`src/rtl/bernoulli_sampler_pkg.sv`:
```
// Shared types and defaults for the Bernoulli sampling stage of the RBM datapath.
package bernoulli_sampler_pkg;

    localparam int DEFAULT_WIDTH = 8;
    localparam int DEFAULT_UNITS = 16;

    typedef enum logic {
        ST_COLLECT = 1'b0,
        ST_HOLD    = 1'b1
    } state_t;

    function automatic int count_width(input int units);
        return $clog2(units + 1);
    endfunction

endpackage

```
`src/rtl/bernoulli_sampler_if.sv`:
```
// Probability input stream and sample-vector output stream of the sampler.
// Valid/ready: a beat transfers on a rising edge where valid and ready are both 1;
// the source holds its payload stable while valid=1 and ready=0.
interface bernoulli_sampler_if
    import bernoulli_sampler_pkg::*;
#(
    parameter int WIDTH = DEFAULT_WIDTH,
    parameter int UNITS = DEFAULT_UNITS
);
    localparam int CW = count_width(UNITS);

    logic             prob_valid;
    logic             prob_ready;
    logic [WIDTH-1:0] prob;
    logic             sample_valid;
    logic             sample_ready;
    logic [UNITS-1:0] sample_vec;
    logic [CW-1:0]    ones_count;

    // master: the surrounding datapath (probability source and vector sink).
    modport master (
        output prob_valid, prob, sample_ready,
        input  prob_ready, sample_valid, sample_vec, ones_count
    );

    // slave: the sampler itself.
    modport slave (
        input  prob_valid, prob, sample_ready,
        output prob_ready, sample_valid, sample_vec, ones_count
    );

endinterface

```
`src/rtl/bernoulli_sampler.sv`:
```
// Turns a stream of UNITS probabilities into one vector of Bernoulli sample bits
// (bit = rnd < prob) plus its population count, handed off with valid/ready.
module bernoulli_sampler
    import bernoulli_sampler_pkg::*;
#(
    parameter int WIDTH = DEFAULT_WIDTH,
    parameter int UNITS = DEFAULT_UNITS
) (
    input  logic                     clk,
    input  logic                     reset,
    input  logic [WIDTH-1:0]         rnd,
    input  logic                     clear,
    bernoulli_sampler_if.slave       bus,
    output state_t                   state_dbg,
    output logic [$clog2(UNITS)-1:0] idx_dbg
);
    localparam int IW = $clog2(UNITS);
    localparam int CW = count_width(UNITS);
    localparam logic [IW-1:0] LAST_IDX = IW'(UNITS - 1);

    state_t           state_q;
    state_t           state_d;
    logic [IW-1:0]    idx_q;
    logic [UNITS-1:0] vec_q;
    logic [CW-1:0]    cnt_q;
    logic             accept;
    logic             sample_bit;

    assign accept     = (state_q == ST_COLLECT) && bus.prob_valid && !clear;
    assign sample_bit = (rnd < bus.prob);

    always_ff @(posedge clk or posedge reset) begin
        if (reset) begin
            state_q <= ST_COLLECT;
        end else begin
            state_q <= state_d;
        end
    end

    always_comb begin
        state_d = state_q;
        if (clear) begin
            state_d = ST_COLLECT;
        end else begin
            case (state_q)
                ST_COLLECT: if (accept && idx_q == LAST_IDX) state_d = ST_HOLD;
                ST_HOLD:    if (bus.sample_ready)           state_d = ST_COLLECT;
                default:                                    state_d = ST_COLLECT;
            endcase
        end
    end

    // Comparator result, index, vector and ones counter all advance together.
    always_ff @(posedge clk or posedge reset) begin
        if (reset) begin
            idx_q <= '0;
            vec_q <= '0;
            cnt_q <= '0;
        end else if (clear) begin
            idx_q <= '0;
            vec_q <= '0;
            cnt_q <= '0;
        end else if (accept) begin
            vec_q[idx_q] <= sample_bit;
            cnt_q        <= cnt_q + CW'(sample_bit);
            idx_q        <= (idx_q == LAST_IDX) ? '0 : idx_q + 1'b1;
        end else if (state_q == ST_HOLD && bus.sample_ready) begin
            vec_q <= '0;
            cnt_q <= '0;
        end
    end

    assign bus.prob_ready   = (state_q == ST_COLLECT);
    assign bus.sample_valid = (state_q == ST_HOLD);
    assign bus.sample_vec   = vec_q;
    assign bus.ones_count   = cnt_q;
    assign state_dbg        = state_q;
    assign idx_dbg          = idx_q;

endmodule

```
`src/flat_wrapper.sv`:
```
// flat-port wrapper written by rule: the top's interface ports become plain ports
module bernoulli_sampler_flat import bernoulli_sampler_pkg::*;
#(
    parameter int WIDTH = DEFAULT_WIDTH,
    parameter int UNITS = DEFAULT_UNITS
)
  (clk, reset, rnd, clear, state_dbg, idx_dbg, bus_prob_valid, bus_prob, bus_sample_ready, bus_prob_ready, bus_sample_valid, bus_sample_vec, bus_ones_count);
  bernoulli_sampler_if #(.WIDTH(WIDTH), .UNITS(UNITS)) bus_i ();
  input  logic clk;
  input  logic reset;
  input  logic [WIDTH-1:0] rnd;
  input  logic clear;
  output state_t state_dbg;
  output logic [$clog2(UNITS)-1:0] idx_dbg;
  input wire logic [$bits(bus_i.prob_valid)-1:0] bus_prob_valid;
  input wire logic [$bits(bus_i.prob)-1:0] bus_prob;
  input wire logic [$bits(bus_i.sample_ready)-1:0] bus_sample_ready;
  output wire logic [$bits(bus_i.prob_ready)-1:0] bus_prob_ready;
  output wire logic [$bits(bus_i.sample_valid)-1:0] bus_sample_valid;
  output wire logic [$bits(bus_i.sample_vec)-1:0] bus_sample_vec;
  output wire logic [$bits(bus_i.ones_count)-1:0] bus_ones_count;
  assign bus_i.prob_valid = bus_prob_valid;
  assign bus_i.prob = bus_prob;
  assign bus_i.sample_ready = bus_sample_ready;
  assign bus_prob_ready = bus_i.prob_ready;
  assign bus_sample_valid = bus_i.sample_valid;
  assign bus_sample_vec = bus_i.sample_vec;
  assign bus_ones_count = bus_i.ones_count;
  bernoulli_sampler #(.WIDTH(WIDTH), .UNITS(UNITS)) u_core (.clk(clk), .reset(reset), .rnd(rnd), .clear(clear), .bus(bus_i), .state_dbg(state_dbg), .idx_dbg(idx_dbg));
endmodule
```
`config.mk`:
```
export PLATFORM = ihp-sg13g2
export DESIGN_NAME = bernoulli_sampler_flat
export DESIGN_NICKNAME = d
export VERILOG_FILES = /design/src/rtl/bernoulli_sampler_pkg.sv /design/src/rtl/bernoulli_sampler_if.sv /design/src/rtl/bernoulli_sampler.sv /design/src/flat_wrapper.sv
export SDC_FILE = /design/constraint.sdc
export NUM_CORES = 1
export LEC_CHECK = 0
export BUFFER_PORTS_ARGS = -buffer_cell sg13g2_buf_2
export CORE_UTILIZATION = 45
export CTS_CLUSTER_DIAMETER = 120
export DETAILED_ROUTE_END_ITERATION = 8
export PLACE_DENSITY = 0.74
export SYNTH_ARGS = -nofsm -noshare
export SYNTH_HDL_FRONTEND = slang
export SYNTH_SLANG_ARGS = --single-unit
```
`constraint.sdc`:
```
create_clock -name clk -period 2.69 [get_ports clk]
set_input_delay 0.538 -clock clk [delete_from_list [all_inputs] [get_ports clk]]
set_output_delay 0.538 -clock clk [all_outputs]
set_load 0.1 [all_outputs]
```
==> results of run 1 <==
## per-stage QoR
| stage | instances | area, um2 | setup slack, ns |
|---|---|---|---|
| final | 221 | 3210 | 1.09 |
| after global routing | 221 | 3210 | 0.996 |
| after CTS | 221 | 3210 | 1.07 |
| after detailed placement | 214 | 3120 | 0.865 |
| after global placement | 214 | 3120 | 0.932 |
| after floorplan | 162 | 2670 | 1.11 |
## cells in the mapped netlist, types with 4 or more instances
master / number / share of area
nand2_1: 10 / 0.027
nor2b_1: 5 / 0.017
mux2_1: 16 / 0.11
nor3_1: 6 / 0.020
nor2_1: 12 / 0.033
buf_1: 4 / 0.011
o21ai_1: 8 / 0.027
nand2b_1: 6 / 0.020
a21o_1: 4 / 0.019
dfrbpq_1: 26 / 0.48
inv_1: 13 / 0.027
a21oi_1: 6 / 0.020
nand3_1: 5 / 0.017
and2_1: 20 / 0.068
## worst min-delay path, cell delays in order (launching register included)
cell	delay, ns
dfrbpq_1	0.18
o21ai_1	0.04
inv_1	0.03
a21o_1	0.07
## logic make-up after synthesis
family / count (synthesis) / synth area share
xor+xnor: 5 / 0.0272
flops: 26 / 0.478
mux: 16 / 0.109
compound gates: 22 / 0.0871
buf+inv: 18 / 0.0429
simple gates: 75 / 0.256
## flip-flops by register name, summed over array words and instances, names as in the netlist
| signal | flops |
|---|---|
| u_core.bus.ones_count | 5 |
| u_core.idx_dbg | 4 |
| u_core.bus.sample_valid | 1 |
| u_core.bus.sample_vec | 16 |
## worst max-delay path by stage
| stage | from | end | slack, ns | cells after the start |
|---|---|---|---|---|
| global placement | bus_prob[0] | u_core.bus.sample_vec[4]$_DFFE_PP0P_ | 0.93 | 8 |
| global route | bus_prob[0] | u_core.bus.sample_vec[5]$_DFFE_PP0P_ | 1.0 | 8 |
| floorplan | u_core.bus.sample_valid$_DFF_PP0_ | u_core.bus.ones_count[4]$_DFFE_PP0P_ | 1.11 | 6 |
| CTS | bus_prob[0] | u_core.bus.sample_vec[5]$_DFFE_PP0P_ | 1.07 | 8 |
| detailed placement | bus_prob[0] | u_core.bus.sample_vec[5]$_DFFE_PP0P_ | 0.86 | 8 |
| finish | bus_prob[0] | u_core.bus.sample_vec[5]$_DFFE_PP0P_ | 1.09 | 8 |
## power by group through the flow
stage / registers, uW / logic (uW) / clock network (uW)
after floorplan: 566 / 42.6 / 0
after global placement: 542 / 92.1 / 0
after detailed placement: 543 / 95.0 / 0
after CTS: 535 / 95.2 / 158
after global routing: 535 / 102 / 173
final: 535 / 94.9 / 154
## layout make-up
type,instances,area share
multi-input combinational,118,0.398
sequential,26,0.397
timing repair buffer,57,0.156
clock buffer,5,0.0226
inverter,13,0.0221
clock inverter,2,0.00340
## per-layer routing
layer   routed length (um)  share of wire
Metal2                2790           0.55
Metal3                2210           0.43
Metal4                  93          0.018
Metal5                   0              0
==> impl_metrics.py, run 1 <==
metrics = {
    "outcome": {
        "outcome": "finished, final reports clean",
    },
    "synthesis": {
        "ys_seq_area_frac": 0.478,
        "synth.distinct_cells": 26,
        "ys_warn_count": 1,
        "synth_nets": 183,
        "syn_avg_cell_area_um2": 16.5,
        "ys.flop_type": "dfrbpq_1",
        "ys_seq_elements": 26,
        "synth.cell_area_um2": 2670,
        "synth_cells": 162,
    },
    "critical_path": {
        "critPathSlowestCell": "nor4_2",
        "cp-end-kind": "flip-flop",
        "max_stage_delay_ns": 0.32,
        "crit_family": "simple AND/OR/NAND/NOR gates",
        "worstPathCellList": "buf_2 > nor2b_1 > a221oi_1 > a221oi_1 > nor4_2 > nor3_2 > buf_1 > mux2_1",
        "worstSetupPathType": "input pin to flip-flop",
        "rr_worst_depth": 6,
        "path_common_cell": "a221oi_1",
        "r2r_setup_slack_ns": 1.41,
        "worstPathArrival_ns": 1.67,
        "r2r-start": "u_core.bus.sample_valid$_DFF_PP0_",
        "r2r_end": "u_core.bus.ones_count[4]$_DFFE_PP0P_",
        "path_buf_inv": 2,
        "cp_data_required_time_ns": 2.77,
        "start_kind": "input pin",
        "path_max_fanout": 8,
    },
    "floorplanning": {
        "die_y_um": 112,
        "ioPinCount": 49,
        "start_util": 0.486,
        "nWellTaps": 0,
        "dieArea_um2": 12500,
        "coreArea_um2": 5480,
        "die_w_um": 112,
        "std_cell_rows": 19,
    },
    "sta": {
        "hold_ws_ns": 0.356,
        "setup_tns_ns": 0,
        "hold_viol_final": 0,
        "worst_pin_slew_ns": 0.345,
        "drv_fanout": 0,
        "slew_violations": 0,
        "timing.final.crit_share": 0.594,
        "post-route-min-period_ns": 1.60,
        "rsz0062_at_grt": "no",
        "setup_viol": 0,
        "finClkSkew_ns": 0.00522,
        "slew_headroom": 0.863,
        "max_clock_freq_ghz": 0.626,
    },
    "layout": {
        "multi_input_area_um2": 1280,
        "post-route-util": 0.585,
        "layout_commonest_cell": "buf_2",
        "fillers": 321,
        "nNetsFinal": 242,
        "layout_common_cells": "48 x buf_2, 26 x dfrbpq_1, 20 x and2_1",
        "seq_area_um2": 1270,
        "syn_to_final_growth_pct": 20.3,
        "drive_above_1_share": 0.253,
        "diodes": 0,
    },
    "routing": {
        "wl_per_cell_um": 23.0,
        "firstDrtPassIters": 4,
        "wl_um": 5090,
        "ant_nets": 0,
        "drc": 0,
        "vias": 1240,
        "drt_iter0_drc": 50,
        "via_per_inst": 5.61,
    },
    "global_route": {
        "grt_pass1_vias": 1326,
        "track_usage": 0.0584,
        "grt_max_degree": 9,
        "grt-busiest-layer": "Metal2",
        "grt_pass1_wl_um": 8130,
        "antenna_found_initial": 0,
        "grtUsagemetal4": 0,
        "gr-total-overflow": 0,
        "metal3_usage": 0.0907,
        "grt_use_metal2": 0.150,
    },
    "power": {
        "power_switching_share": 0.194,
        "p_comb_frac": 0.121,
        "p_leak_uw": 0.153,
        "power.switching_uw": 152,
        "p_int_uw": 631,
        "p_total_uw": 784,
        "clock_power_share": 0.196,
        "ir_worst_vdd_uv": 2050,
        "pwr_density_cell_nw_per_um2": 244,
        "pwr-share-seq": 0.683,
    },
    "place": {
        "place_congestion": 0.529,
        "numPortBuffers": 48,
        "hpwl_um": 4150,
    },
    "hold_path": {
        "hp-start": "u_core.bus.sample_vec[0]$_DFFE_PP0P_",
        "hold_depth": 3,
        "hp-class": "flip-flop to flip-flop",
        "min_to": "u_core.bus.sample_vec[0]$_DFFE_PP0P_",
    },
    "cts": {
        "clock_sinks": 26,
        "insertion_delay_ns": 0.20,
        "cts_setup_buffers": 0,
        "numCtsBuffers": 5,
        "path_clk_slew_ns": 0.05,
        "cts_buffer_depth": 2,
        "root_buffer": "buf_4",
        "cts_tree": "built",
        "post_cts_resized": 0,
        "hold_buffers": 0,
        "htreeDepth": 2,
    },
    "flow_run": {
        "max_cap_viol_count": 0,
    },
}
Note: power is estimated with default switching activity, not from simulation.
==> inputs of run 2 (changes only) <==
- PLACE_DENSITY: 0.74 -> 0.77
- clock period: 2.69 -> 1.4 ns (I/O delays scaled with it)
==> impl_metrics.py, run 2 (synthesized netlist as in run 1, its figures left out) <==
metrics = {
    "cts": {
        "path_clk_slew_ns": 0.05,
        "htreeDepth": 2,
        "post_cts_resized": 0,
        "insertion_delay_ns": 0.19,
        "cts_buffer_depth": 2,
        "hold_buffers": 0,
        "cts_setup_buffers": 0,
        "numCtsBuffers": 5,
        "clock_sinks": 26,
        "cts_tree": "built",
        "root_buffer": "buf_4",
    },
    "sta": {
        "rsz0062_at_grt": "no",
        "slew_headroom": 0.893,
        "worst_pin_slew_ns": 0.269,
        "hold_viol_final": 0,
        "finClkSkew_ns": 0.00802,
        "post-route-min-period_ns": 1.18,
        "timing.final.crit_share": 0.846,
        "setup_tns_ns": 0,
        "max_clock_freq_ghz": 0.844,
        "slew_violations": 0,
        "drv_fanout": 0,
        "setup_viol": 0,
    },
    "layout": {
        "diodes": 0,
        "layout_commonest_cell": "buf_2",
        "multi_input_area_um2": 1280,
        "largest_register_ff_count": 16,
        "layout_common_cells": "48 x buf_2, 25 x dfrbpq_1, 20 x and2_1",
        "nNetsFinal": 248,
        "finalInstanceArea_um2": 3260,
        "seq_area_um2": 1280,
        "syn_to_final_growth_pct": 22.3,
        "fillers": 321,
        "drive_above_1_share": 0.250,
    },
    "routing": {
        "metal2_length_um": 2480,
        "firstDrtPassIters": 4,
        "wl_per_cell_um": 21.2,
        "wl_um": 4840,
        "drc": 0,
        "vias": 1237,
        "dr_wl_metal4_um": 48,
        "drt_iter0_drc": 69,
        "ant_nets": 0,
        "wl_metal3_um": 2310,
        "via_per_inst": 5.43,
    },
    "critical_path": {
        "path_max_fanout": 8,
        "start_kind": "input pin",
        "worstSetupStartpoint": "bus_prob[0]",
        "cp-end-kind": "flip-flop",
        "r2r_setup_slack_ns": 0.27,
        "worstSetupPathType": "input pin to flip-flop",
        "rr_worst_depth": 5,
        "worstPathArrival_ns": 1.26,
        "r2r-start": "u_core.bus.sample_valid$_DFF_PP0_",
        "cp_data_required_time_ns": 1.47,
    },
    "global_route": {
        "grt_pass1_vias": 1416,
        "grt_pass1_wl_um": 8170,
        "antenna_found_initial": 0,
        "gr-total-overflow": 0,
        "track_usage": 0.0574,
        "grt_max_degree": 9,
    },
    "floorplanning": {
        "die_w_um": 112,
        "start_util": 0.486,
        "nWellTaps": 0,
        "dieArea_um2": 12500,
        "coreArea_um2": 5480,
        "ioPinCount": 49,
        "die_y_um": 112,
        "std_cell_rows": 19,
    },
    "place": {
        "numPortBuffers": 48,
        "place_congestion": 0.553,
        "placed_cell_area_um2": 3170,
        "hpwl_um": 3970,
    },
    "hold_path": {
        "hp-start": "clear",
        "hp-class": "input pin to flip-flop",
        "hold_depth": 2,
    },
    "flow_run": {
        "max_cap_viol_count": 0,
    },
    "power": {
        "pwr_density_cell_nw_per_um2": 463,
        "p_leak_uw": 0.150,
        "ir_worst_vdd_uv": 2890,
    },
    "outcome": {
        "outcome": "finished, final reports clean",
    },
}
-- run 2: cell types whose count changed in the layout (fill, tap and decap cells not counted) --
cell      change
dfrbpq_2      +1
buf_1         +7
dfrbpq_1      -1
-- run 2: routing by layer --
layer   up-vias  track usage  part of all wire
Metal1      696            -                 -
Metal2      535        0.136              0.51
Metal3        6       0.0980              0.48
Metal4        0            0            0.0099
Metal5        -            0                 0
-- run 2: stage by stage --
stage	hold slack, ns	util	total power [uW]	cells	setup slack [ns]
2_1_floorplan	0.336	-	1170	162	0.0561
3_3_place_gp	0.324	0.578	1230	220	0.0278
3_5_place_dp	0.338	0.578	1230	220	0.0110
4_1_cts	0.252	0.595	1520	228	0.210
5_1_grt	0.251	0.595	1560	228	0.118
6_report	0.259	0.595	1510	228	0.215
-- run 2: power by group --
group          switching, uW  total, uW  internal (uW)
Sequential              9.34       1030           1020
Combinational            124        185           61.2
Clock                    152        296            144
-- run 2: final timing paths --
check                                                            end
max in group asynchronous          u_core.bus.sample_valid$_DFF_PP0_
worst max register to register  u_core.bus.sample_vec[7]$_DFFE_PP0P_
worst max-delay path            u_core.bus.sample_vec[7]$_DFFE_PP0P_
worst min-delay path                   u_core.idx_dbg[3]$_DFFE_PP0P_
worst min register to register  u_core.bus.ones_count[2]$_DFFE_PP0P_
min in group asynchronous       u_core.bus.ones_count[2]$_DFFE_PP0P_
-- run 2: final cells by class --
cell class / count / share of cell area
multi-input cells: 118 / 0.392
flip-flops and latches: 26 / 0.391
repair buffers: 63 / 0.167
clock buffers: 6 / 0.0245
inverters: 13 / 0.0217
clock inverters: 2 / 0.00334
-- run 2: worst max-delay path, cell delays in order --
cell and delay (ns):
buf_2 0.05, nor2b_1 0.11, a221oi_1 0.09, a221oi_1 0.17
nor4_2 0.08, nor3_2 0.17, buf_1 0.18, mux2_1 0.12
==> inputs of run 3 (changes only) <==
- PLACE_DENSITY: 0.77 -> 0.74
- clock period: 1.4 -> 1.15 ns (I/O delays scaled with it)
==> impl_metrics.py, run 3 (synthesized netlist as in run 1, its figures left out) <==
metrics = {
    "layout": {
        "layout_common_cells": "53 x buf_2, 22 x dfrbpq_1, 21 x buf_1",
        "layout_commonest_cell": "buf_2",
        "syn_to_final_growth_pct": 27.0,
        "drive_above_1_share": 0.293,
        "diodes": 0,
        "finalInstanceArea_um2": 3380,
        "largest_register_ff_count": 16,
        "nNetsFinal": 260,
    },
    "global_route": {
        "grt_pass1_wl_um": 8790,
        "grt_max_degree": 9,
        "track_usage": 0.0641,
        "antenna_found_initial": 0,
        "grt_pass1_vias": 1437,
        "gr-total-overflow": 0,
    },
    "floorplanning": {
        "dieArea_um2": 12500,
        "start_util": 0.486,
        "coreArea_um2": 5480,
        "ioPinCount": 49,
        "std_cell_rows": 19,
        "nWellTaps": 0,
        "die_y_um": 112,
        "die_w_um": 112,
    },
    "routing": {
        "vias": 1322,
        "wl_um": 5530,
        "drc": 0,
        "drt_iter0_drc": 78,
        "via_per_inst": 5.53,
        "ant_nets": 0,
        "wl_per_cell_um": 23.1,
        "firstDrtPassIters": 4,
    },
    "critical_path": {
        "worstPathArrival_ns": 1.19,
        "worstSetupStartpoint": "u_core.bus.sample_valid$_DFF_PP0_",
        "r2r-start": "u_core.bus.sample_valid$_DFF_PP0_",
        "path_buf_inv": 0,
        "cp-end-kind": "flip-flop",
        "critPathSlowestCell": "dfrbpq_2",
        "max_stage_delay_ns": 0.23,
        "r2r_setup_slack_ns": 0.04,
        "rr_worst_depth": 6,
        "path_max_fanout": 7,
        "worstSetupPathType": "flip-flop to flip-flop",
        "cp_data_required_time_ns": 1.23,
        "r2r_end": "u_core.bus.ones_count[4]$_DFFE_PP0P_",
        "worstPathCellList": "nor2b_2 > nand2b_1 > nand3_1 > or2_1 > nor3_1 > mux2_1",
        "start_kind": "flip-flop",
        "crit_family": "simple AND/OR/NAND/NOR gates",
    },
    "outcome": {
        "outcome": "finished, final reports clean",
    },
    "sta": {
        "slew_headroom": 0.911,
        "drv_fanout": 0,
        "setup_viol": 0,
        "hold_ws_ns": 0.291,
        "post-route-min-period_ns": 1.11,
        "slew_violations": 0,
        "timing.final.crit_share": 0.964,
        "finClkSkew_ns": 0.00527,
        "max_clock_freq_ghz": 0.902,
        "worst_pin_slew_ns": 0.223,
        "hold_viol_final": 0,
        "rsz0062_at_grt": "yes",
    },
    "cts": {
        "numCtsBuffers": 5,
        "root_buffer": "buf_4",
        "cts_tree": "built",
        "path_clk_slew_ns": 0.05,
        "insertion_delay_ns": 0.20,
        "htreeDepth": 2,
        "hold_buffers": 0,
        "clock_sinks": 26,
        "cts_buffer_depth": 2,
    },
    "power": {
        "p_leak_uw": 0.152,
        "ir_worst_vdd_uv": 9360,
        "pwr-share-seq": 0.677,
        "p_comb_frac": 0.130,
        "power_switching_share": 0.195,
        "p_int_uw": 1490,
        "clock_power_share": 0.194,
        "pwr_density_cell_nw_per_um2": 548,
        "power.switching_uw": 361,
    },
    "place": {
        "placed_cell_area_um2": 3260,
        "numPortBuffers": 48,
        "hpwl_um": 4490,
        "place_congestion": 0.599,
    },
    "hold_path": {
        "hold_depth": 4,
        "hp-start": "bus_sample_ready",
        "min_to": "u_core.bus.sample_valid$_DFF_PP0_",
        "hp-class": "input pin to flip-flop",
    },
    "flow_run": {
        "max_cap_viol_count": 0,
    },
}
-- run 3: worst max path at each step --
| stage | to | slack (ns) | cells after the start |
|---|---|---|---|
| 3_3_place_gp | u_core.bus.ones_count[3]$_DFFE_PP0P_ | -0.11 | 8 |
| 6_report | u_core.bus.ones_count[4]$_DFFE_PP0P_ | 0.04 | 6 |
| 4_1_cts | u_core.bus.ones_count[3]$_DFFE_PP0P_ | 0.03 | 6 |
| 3_5_place_dp | u_core.bus.ones_count[3]$_DFFE_PP0P_ | -0.17 | 8 |
| 2_1_floorplan | u_core.bus.ones_count[4]$_DFFE_PP0P_ | -0.11 | 6 |
| 5_1_grt | u_core.bus.ones_count[4]$_DFFE_PP0P_ | -0.02 | 6 |
-- run 3: tightest hold or removal path: stages --
cell and delay (ns):
buf_2 0.07, inv_1 0.03, a22oi_1 0.08, nor2_1 0.04
-- run 3: metrics by stage --
step,cells,util,total power (uW),setup TNS (ns),setup WS [ns]
floorplan,162,-,1430,-1.39,-0.112
global placement,230,0.594,1500,-1.92,-0.108
detailed placement,230,0.594,1510,-2.74,-0.174
CTS,237,0.609,1860,0,0.0261
global route,239,0.617,1920,-0.0687,-0.0190
finish,239,0.617,1850,0,0.0418
-- run 3: final cells by class --
type                       instances  area (um2)
clock inverter                     2        10.9
sequential                        26        1280
timing repair buffer              75         648
clock buffer                       5        72.6
fill                             287        2100
inverter                          13        70.8
multi-input combinational        118        1300
-- run 3: layer usage --
| layer | wire (um) | global-route usage |
|---|---|---|
| Metal4 | 83 | 0 |
| Metal5 | 0 | 0 |
| Metal2 | 3060 | 0.168 |
| Metal3 | 2380 | 0.0968 |
-- run 3: timing repair --
item,CTS,global route
setup endpoints to repair,0,20
gates resized for setup,0,7
setup buffers,0,2
-- run 3: power by group through the flow --
stage / logic, uW / registers (uW) / clock network, uW
final: 240 / 1250 / 359
after detailed placement: 236 / 1270 / 0
after CTS: 237 / 1250 / 366
after global placement: 227 / 1270 / 0
after floorplan: 99.8 / 1330 / 0
after global routing: 261 / 1250 / 404
